[src/rtl/truth_table_pkg.sv]
// Shared types and constants for the truth-table sweeper.
// Holds the FSM state type, the "no failing row" marker and the settle-counter width helper.
package truth_table_pkg;

  typedef enum logic [1:0] {
    StIdle,
    StApply,
    StSample,
    StDone
  } state_e;

  localparam int unsigned MAX_INPUTS = 6;

  // Sliced down to N_INPUTS bits by users; all-ones means every row matched.
  localparam logic [MAX_INPUTS-1:0] NO_FAIL = '1;

  // Settle counter only needs to reach SETTLE_CYCLES-1.
  function automatic int unsigned settle_cnt_width(input int unsigned settle_cycles);
    return (settle_cycles < 2) ? 1 : $clog2(settle_cycles);
  endfunction

endpackage

[src/rtl/truth_table_sweeper_if.sv]
// Host-side control/result bundle of the truth-table sweeper.
// The host drives start/abort/expected; the sweeper returns status and the measured table.
interface truth_table_sweeper_if #(
  parameter int unsigned N_INPUTS = 4
);
  localparam int unsigned TT_W = 2**N_INPUTS;

  logic                start;
  logic                abort;
  logic [TT_W-1:0]     expected;
  logic                busy;
  logic                done;
  logic [TT_W-1:0]     table_out;
  logic                match;
  logic [N_INPUTS-1:0] first_fail;

  modport master (
    output start, abort, expected,
    input  busy, done, table_out, match, first_fail
  );

  modport slave (
    input  start, abort, expected,
    output busy, done, table_out, match, first_fail
  );

endinterface

[src/rtl/tt_first_fail_enc.sv]
// Priority encoder over a truth-table difference vector.
// Reports the lowest set index; idx is all-ones and found is low when nothing differs.
module tt_first_fail_enc #(
  parameter  int unsigned N_INPUTS = 4,
  localparam int unsigned TT_W     = 2**N_INPUTS
) (
  input  logic [TT_W-1:0]     diff,
  output logic [N_INPUTS-1:0] idx,
  output logic                found
);

  // Scan from the top so the lowest set bit is the last one written.
  always_comb begin
    idx   = '1;
    found = 1'b0;
    for (int i = int'(TT_W) - 1; i >= 0; i--) begin
      if (diff[i]) begin
        idx   = i[N_INPUTS-1:0];
        found = 1'b1;
      end
    end
  end

endmodule

[src/rtl/truth_table_sweeper.sv]
// Drives every input vector into a combinational netlist, samples its output after a settle
// time, and compares the measured truth table against an expected table latched at start.
module truth_table_sweeper
  import truth_table_pkg::*;
#(
  parameter  int unsigned N_INPUTS      = 4,
  parameter  int unsigned SETTLE_CYCLES = 2,
  localparam int unsigned TT_W          = 2**N_INPUTS
) (
  input  logic                 clk,
  input  logic                 rst_n,
  truth_table_sweeper_if.slave host,
  output logic [N_INPUTS-1:0]  dut_in,
  input  logic                 dut_out
);

  localparam int unsigned         CntW     = settle_cnt_width(SETTLE_CYCLES);
  localparam int unsigned         RowW     = N_INPUTS + 1;
  localparam logic [CntW-1:0]     CntLast  = CntW'(SETTLE_CYCLES - 1);
  localparam logic [RowW-1:0]     RowLast  = RowW'(TT_W - 1);
  localparam logic [N_INPUTS-1:0] NoFailN  = NO_FAIL[N_INPUTS-1:0];

  state_e              state_q;
  logic [RowW-1:0]     row_q;
  logic [CntW-1:0]     cnt_q;
  logic [N_INPUTS-1:0] dut_in_q;
  logic                busy_q;
  logic                done_q;
  logic [TT_W-1:0]     table_q;
  logic [TT_W-1:0]     exp_q;
  logic                match_q;
  logic [N_INPUTS-1:0] first_fail_q;

  logic [TT_W-1:0]     table_nxt;
  logic [RowW-1:0]     row_inc;
  logic [N_INPUTS-1:0] ff_idx;
  logic                ff_found;

  // Table as it will stand after the current SAMPLE, so the verdict can be
  // registered on the same edge as the final row.
  always_comb begin
    table_nxt = table_q;
    table_nxt[row_q[N_INPUTS-1:0]] = dut_out;
  end

  assign row_inc = row_q + RowW'(1);

  tt_first_fail_enc #(
    .N_INPUTS (N_INPUTS)
  ) u_first_fail_enc (
    .diff  (table_nxt ^ exp_q),
    .idx   (ff_idx),
    .found (ff_found)
  );

  always_ff @(posedge clk or negedge rst_n) begin
    if (!rst_n) begin
      state_q      <= StIdle;
      row_q        <= '0;
      cnt_q        <= '0;
      dut_in_q     <= '0;
      busy_q       <= 1'b0;
      done_q       <= 1'b0;
      table_q      <= '0;
      exp_q        <= '0;
      match_q      <= 1'b0;
      first_fail_q <= NoFailN;
    end else begin
      done_q <= 1'b0;
      unique case (state_q)
        StIdle: begin
          if (host.start) begin
            state_q  <= StApply;
            row_q    <= '0;
            cnt_q    <= '0;
            dut_in_q <= '0;
            table_q  <= '0;
            exp_q    <= host.expected;
            busy_q   <= 1'b1;
          end
        end

        StApply: begin
          if (host.abort) begin
            state_q  <= StIdle;
            busy_q   <= 1'b0;
            dut_in_q <= '0;
            match_q  <= 1'b0;
          end else if (cnt_q == CntLast) begin
            state_q <= StSample;
          end else begin
            cnt_q <= cnt_q + CntW'(1);
          end
        end

        StSample: begin
          // Abort wins over capturing this row.
          if (host.abort) begin
            state_q  <= StIdle;
            busy_q   <= 1'b0;
            dut_in_q <= '0;
            match_q  <= 1'b0;
          end else begin
            table_q <= table_nxt;
            if (row_q == RowLast) begin
              state_q      <= StDone;
              done_q       <= 1'b1;
              busy_q       <= 1'b0;
              match_q      <= ~ff_found;
              first_fail_q <= ff_found ? ff_idx : NoFailN;
            end else begin
              state_q  <= StApply;
              row_q    <= row_inc;
              dut_in_q <= row_inc[N_INPUTS-1:0];
              cnt_q    <= '0;
            end
          end
        end

        StDone: begin
          state_q <= StIdle;
        end

        default: begin
          state_q <= StIdle;
        end
      endcase
    end
  end

  assign dut_in          = dut_in_q;
  assign host.busy       = busy_q;
  assign host.done       = done_q;
  assign host.table_out  = table_q;
  assign host.match      = match_q;
  assign host.first_fail = first_fail_q;

endmodule

[src/flat_wrapper.sv]
// flat-port wrapper written by rule: the top's interface ports become plain ports
module truth_table_sweeper_flat import truth_table_pkg::*;
#(
  parameter  int unsigned N_INPUTS      = 4,
  parameter  int unsigned SETTLE_CYCLES = 2,
  localparam int unsigned TT_W          = 2**N_INPUTS
)
  (clk, rst_n, dut_in, dut_out, host_start, host_abort, host_expected, host_busy, host_done, host_table_out, host_match, host_first_fail);
  truth_table_sweeper_if #(.N_INPUTS(N_INPUTS)) host_i ();
  input  logic clk;
  input  logic rst_n;
  output logic [N_INPUTS-1:0] dut_in;
  input  logic dut_out;
  input wire logic [$bits(host_i.start)-1:0] host_start;
  input wire logic [$bits(host_i.abort)-1:0] host_abort;
  input wire logic [$bits(host_i.expected)-1:0] host_expected;
  output wire logic [$bits(host_i.busy)-1:0] host_busy;
  output wire logic [$bits(host_i.done)-1:0] host_done;
  output wire logic [$bits(host_i.table_out)-1:0] host_table_out;
  output wire logic [$bits(host_i.match)-1:0] host_match;
  output wire logic [$bits(host_i.first_fail)-1:0] host_first_fail;
  assign host_i.start = host_start;
  assign host_i.abort = host_abort;
  assign host_i.expected = host_expected;
  assign host_busy = host_i.busy;
  assign host_done = host_i.done;
  assign host_table_out = host_i.table_out;
  assign host_match = host_i.match;
  assign host_first_fail = host_i.first_fail;
  truth_table_sweeper #(.N_INPUTS(N_INPUTS), .SETTLE_CYCLES(SETTLE_CYCLES)) u_core (.clk(clk), .rst_n(rst_n), .host(host_i), .dut_in(dut_in), .dut_out(dut_out));
endmodule
[config.mk]
export PLATFORM = asap7
export DESIGN_NAME = truth_table_sweeper_flat
export DESIGN_NICKNAME = d
export VERILOG_FILES = /design/src/rtl/truth_table_pkg.sv /design/src/rtl/truth_table_sweeper_if.sv /design/src/rtl/tt_first_fail_enc.sv /design/src/rtl/truth_table_sweeper.sv /design/src/flat_wrapper.sv
export SDC_FILE = /design/constraint.sdc
export NUM_CORES = 1
export LEC_CHECK = 0
export BUFFER_PORTS_ARGS = -buffer_cell BUFx4_ASAP7_75t_R
export CAP_MARGIN = 20
export CORE_ASPECT_RATIO = 0.8
export CORE_UTILIZATION = 53
export CORNER = TC
export CTS_CLUSTER_DIAMETER = 30
export DETAILED_ROUTE_END_ITERATION = 6
export GPL_TIMING_DRIVEN = 1
export PLACE_DENSITY = 0.82
export SETUP_SLACK_MARGIN = 5.0
export SLEW_MARGIN = 20
export SYNTH_ARGS = -nofsm -noshare
export SYNTH_HDL_FRONTEND = slang
export SYNTH_SLANG_ARGS = --single-unit
[constraint.sdc]
# times in ps, capacitances in fF
create_clock -name clk -period 290 [get_ports clk]
set_clock_uncertainty 10 [all_clocks]
set_input_delay 43.5 -clock clk [delete_from_list [all_inputs] [get_ports clk]]
set_output_delay 43.5 -clock clk [all_outputs]
set_load 3 [all_outputs]
==> impl_metrics.tcl, run 1 <==
set metrics [dict create \
    areaGrowthSynthToFinish_pct 33.31 \
    final_cells 568 \
    cp_slowest_cell "DFFASRHQNx1" \
    maxSlewViolCount 0 \
    setup_viol 12 \
    fp-row-count 30 \
    place_congestion 0.5712 \
    endpoint_kind "flip-flop" \
    p_sw_uw 322.2 \
    crit_arrival_ps 362 \
    avgSynthCellArea_sq_um 0.1375 \
    crit_chain "BUFx3, NAND2x1, OR3x1, AO21x1, XNOR2x2, AND4x1, AND4x1, AO21x2" \
    ant_nets 0 \
    clk_latency_ps 57 \
    diodes 0 \
    routedWlPerCell_um 1.833 \
    grt_usage_pct 9.585 \
    clk_path_buf_depth 2 \
    die_w_um 12.50 \
    hold_ws_ps 5.915 \
    drt_first_iter_violations 80 \
    mappedNetlistArea_sq_um 46.74 \
    setup_ws_ps -41.38 \
    rsz0062_at_grt "true" \
    yosysWarnings 1 \
    leakage_uw 0.05482 \
    start_kind "flip-flop" \
    grt_pass1_vias 3413 \
    slew_headroom_pct 57.94 \
    vdd_drop_max_v 0.006219 \
    yosysTopAreaCell "DFFASRHQNx1" \
    wl_m2_um 362 \
    critical_path_required_ps 321 \
    power_uw 804.2 \
    grt_max_degree 52 \
    ys_ff_latch 51 \
    io_pins 48 \
    cts_tree "done" \
    synth_most_common_cell "DFFASRHQNx1" \
    synthFlopType "DFFASRHQNx1" \
    grt_first_pass_wirelength_um 1614 \
    power_frac_comb_pct 57.5 \
    die_area_sq_um 130.0 \
    drt_wl_total_um 1041 \
    cts.reportedPaths.clkPinSlew_ps 43 \
    firstDrtPassIters 4 \
    synth.distinct_cells 33 \
    min_path_type "in -> async" \
    layout-drive-gt1-share_pct 38.98 \
    hpwlAfterDp_um 765.8 \
    tightestPinTransition_ps 134.6 \
    synth_commonest_cells "DFFASRHQNx1 (51), AO21x1 (49), INVx1 (46), NOR2x1 (29)" \
    overflow 0 \
    cell_internal_pwr_uw 482.0 \
    post-route-min-period_ps 331.4 \
    cap_viol_max_count 0 \
    dpl.cell_count 533 \
    status "finished with violations" \
    hold_viol_final 0 \
    power_density_nw_per_um2 12910 \
    critical_path.max_fanout 7 \
    async_flop_share_pct 100.0 \
    switching_share_pct 40.06 \
    wl_m3_um 529 \
    vias_per_cell 6.673 \
    fin_crit_sh_pct 114.3 \
    failed_checks "negative setup slack" \
    root_buffer "BUFx2" \
    critPathKind "reg -> reg" \
    die_y_um 10.40 \
    core-area_sq_um 84.42 \
    syn_inst 340 \
    utilization_pct 73.82 \
    route.detailed.drc 0 \
    synth_area_leaders "DFFASRHQNx1 (41%), AO21x1 (9.2%), NOR2x1 (5.4%)" \
    dp_slack_ps -38.36 \
    start_util_pct 55.37 \
    numCtsBuffers 5 \
    synth_top_area_share_pct 41.36 \
    cpMostUsedCell "AND4x1" \
    pwr-share-clk_pct 10.3 \
    layout.nets 530 \
    clock-sinks 51 \
    vias 3790 \
    power.share.sequential_pct 32.2 \
    io_buffers 47 \
    htree_levels 2 \
    m4_length_um 117 \
    max_stage_delay_ps 76 \
    seq_area_frac_synth_pct 41.36 \
    fmax_mhz 3018 \
]
[sequential cells by signal (all words and copies together), names as in the netlist]
register                flops
u_core.exp_q               16
u_core.host.busy            1
u_core.cnt_q                1
u_core.host.table_out      16
u_core.host.first_fail      4
u_core.host.done            1
u_core.row_q                5
u_core.host.match           1
u_core.state_q              2
u_core.dut_in               4
[per-layer routing]
metal  share of wire, %  GRT usage, %
M7                    0             0
M6                    0             0
M5                  3.1         1.812
M4                   11         2.694
M3                   51         19.85
M2                   35         22.28
[path summary, 6_finish.rpt]
check | from | end | slack, ps | cells after the start
hold / removal | rst_n | u_core.state_q[0] | 6 | 2
hold reg to reg | u_core.host.table_out[0] | u_core.host.table_out[0] | 47 | 1
setup / recovery | u_core.row_q[0] | u_core.host.match | -41 | 8
max in group asynchronous | rst_n | u_core.host.first_fail[2] | 191 | 2
min in group clk | host_abort | u_core.host.busy | 6 | 3
setup reg to reg | u_core.row_q[0] | u_core.host.match | -41 | 8
[layout make-up]
type	instances	area, sq um
multi-input combinational	220	23.90
timing repair buffer	133	12.47
clock buffer	6	0.4374
sequential	51	19.33
tap	60	1.750
fill	415	22.10
inverter	47	2.202
tie	51	2.231
[stage by stage]
step | setup TNS (ps) | area (sq um)
floorplan | -127.9 | 49.59
global placement | -135.5 | 59.15
detailed placement | -167.0 | 59.15
CTS | -189.4 | 61.60
global route | -318.7 | 62.31
finish | -240.5 | 62.31
[worst max-delay path, delay by kind of cell (launching register included)]
kind / cells / cell delay, ps
simple gates: 4 / 111
flops: 1 / 76
compound gates: 2 / 46
xor+xnor: 1 / 38
buf+inv: 1 / 33
[logic make-up (layout without fill, tap and decap cells)]
kind of cell              Yosys count  count (layout)  share of synthesized area, %
AOI/OAI and AO/OA                  97              97                         22.24
and+or+nand+nor                   102             102                         20.65
other                               1              51                       0.09357
buffers and inverters              68             186                         8.391
DFF                                51              51                         41.36
xor gates and xnor gates           21              21                         7.268
[cell usage in the layout, fill, tap and decap left out, types with 6 or more instances in the layout]
cell type / count
OR2x2: 6
OAI22x1: 8
DFFASRHQNx1: 51
INVx1: 42
AND4x1: 13
BUFx2: 24
OR3x1: 8
OAI21x1: 8
XOR2x2: 11
BUFx3: 61
AOI21x1: 6
NOR2x1: 28
AND3x1: 7
AO32x1: 9
OA21x2: 7
NAND2x1: 11
TIEHIx1: 51
BUFx4: 47
BUFx6f: 7
XNOR2x2: 8
AO21x1: 47
OR4x1: 9
[repair_timing]
item | in CTS | in global routing
setup buffers | 6 | 4
hold buffers | 17 | 0
hold endpoints to repair | 45 | 0
pin swaps | 2 | 8
cloned | 1 | 1
gates resized for setup | 6 | 6
setup endpoints to repair | 13 | 13
[power groups by stage]
stage,Combinational [uW],Sequential (uW),Clock (uW)
final,462,259,82.5
after CTS,455,259,83.1
after detailed placement,442,265,0
after global routing,481,263,86.8
after floorplan,353,259,0
after global placement,435,264,0
(Power assumes the default switching activity.)
==> run 2: changes to the inputs <==
- CORE_MARGIN: default -> 1.5
==> impl_metrics.tcl, run 2 (same netlist as run 1, synthesis figures left out) <==
set metrics [dict create \
    ant_nets 0 \
    vias_per_cell 6.631 \
    cap_viol_max_count 0 \
    critPathKind "reg -> reg" \
    fin_crit_sh_pct 114.8 \
    htree_levels 2 \
    layout_commonest_cell "BUFx3" \
    grt_max_degree 52 \
    tightestPinTransition_ps 139.9 \
    io_buffers 47 \
    worstPathBufferInverterCount 2 \
    slew_headroom_pct 56.27 \
    fmax_mhz 3004 \
    clock-sinks 51 \
    utilization_pct 75.55 \
    root_buffer "BUFx2" \
    dp_slack_ps -37.49 \
    grt_pass1_vias 3479 \
    failed_checks "negative setup slack" \
    firstDrtPassIters 4 \
    fp-row-count 30 \
    clk_path_buf_depth 2 \
    cp_slowest_cell "DFFASRHQNx1" \
    post-route-min-period_ps 332.9 \
    crit_arrival_ps 369 \
    io_pins 48 \
    route.detailed.drc 0 \
    diodes 0 \
    layout.nets 540 \
    drt_first_iter_violations 124 \
    crit_chain "BUFx6f, INVx2, OR4x1, AO21x2, XNOR2x2, AND4x1, AND4x1, AO21x2" \
    vias 3846 \
    leakage_uw 0.05883 \
    m4_length_um 106 \
    grt_usage_pct 8.353 \
    setup_viol 14 \
    critical_path_required_ps 326 \
    hold_viol_final 0 \
    areaGrowthSynthToFinish_pct 37.15 \
    die_y_um 11.40 \
    min_path_type "in -> async" \
    critical_path.max_fanout 12 \
    hpwlAfterDp_um 801.5 \
    die_w_um 13.50 \
    wl_m3_um 536 \
    num-fill-cells 428 \
    most-common-layout-cells "BUFx3 (66), DFFASRHQNx1 (51), TIEHIx1 (51)" \
    clk_latency_ps 59 \
    die_area_sq_um 153.9 \
    layout-drive-gt1-share_pct 40.58 \
    start_kind "flip-flop" \
    start_util_pct 55.09 \
    grt_first_pass_wirelength_um 1670 \
    cts_tree "done" \
    critPathTopFamily "simple AND/OR/NAND/NOR gates" \
    maxSlewViolCount 0 \
    cts.reportedPaths.clkPinSlew_ps 46 \
    vdd_drop_max_v 0.006156 \
    overflow 0 \
    status "finished with violations" \
    power_density_nw_per_um2 13450 \
    core-area_sq_um 84.86 \
    numCtsBuffers 5 \
    drt_wl_total_um 1064 \
    place_congestion 0.5366 \
    routedWlPerCell_um 1.834 \
    rsz0062_at_grt "true" \
    max_stage_delay_ps 68 \
    setup_ws_ps -42.93 \
    top_layer "M5" \
    wl_m2_um 394 \
    endpoint_kind "flip-flop" \
]
## run 2: stage by stage
stage	TNS (ps)	total power (uW)	instance area [sq um]	std cells	hold WS, ps
detailed placement	-196.7	719.4	59.62	539	47.27
global route	-371.8	889.8	64.11	580	1.641
CTS	-242.7	850.8	62.71	572	3.829
finish	-271.1	862.0	64.11	580	2.821
floorplan	-127.9	612.0	49.59	390	6.832
global placement	-155.8	710.0	59.62	539	47.08
## run 2: final cells by class
class	instances	area, sq um	share of cell area, %
Timing Repair Buffer	143	13.71	21.38
Tap cell	60	1.750	2.729
Inverter	47	2.187	3.411
Tie cell	51	2.231	3.480
Clock buffer	8	0.9769	1.524
Sequential cell	51	19.33	30.16
Multi-Input combinational cell	220	23.93	37.32
## run 2: layer usage
metal  up-vias  track usage [%]
M1        1468                -
M2        2084            18.75
M3         268            17.54
M4          26            2.385
M5           0            1.757
M6           0                0
M7           -                0
## run 2: path summary, 6_finish.rpt
| check | from | to | slack, ps | depth (start not counted) |
|---|---|---|---|---|
| max | u_core.row_q[1] | u_core.host.match | -43 | 8 |
| min | rst_n | u_core.state_q[1] | 3 | 2 |
| min in group clk | host_abort | u_core.host.busy | 3 | 3 |
| max reg2reg | u_core.row_q[1] | u_core.host.match | -43 | 8 |
| min reg2reg | u_core.host.first_fail[2] | u_core.host.first_fail[2] | 44 | 1 |
| max in group asynchronous | rst_n | u_core.host.first_fail[2] | 198 | 2 |
## run 2: repair_timing
item                                   4_1_cts  5_1_grt
cloned                                       1        1
pin swaps                                    5       23
endpoints found under the hold margin       63        0
hold buffers                                17        0
resized for setup                            6       20
setup buffers                                7        8
setup endpoints to repair                   14       15
## run 2: power by group
part           switching, uW  total [uW]  leakage, uW  internal [uW]
registers               44.8         257      0.00788            212
clock network           66.8         128      0.00126           60.9
logic                    217         478       0.0497            260
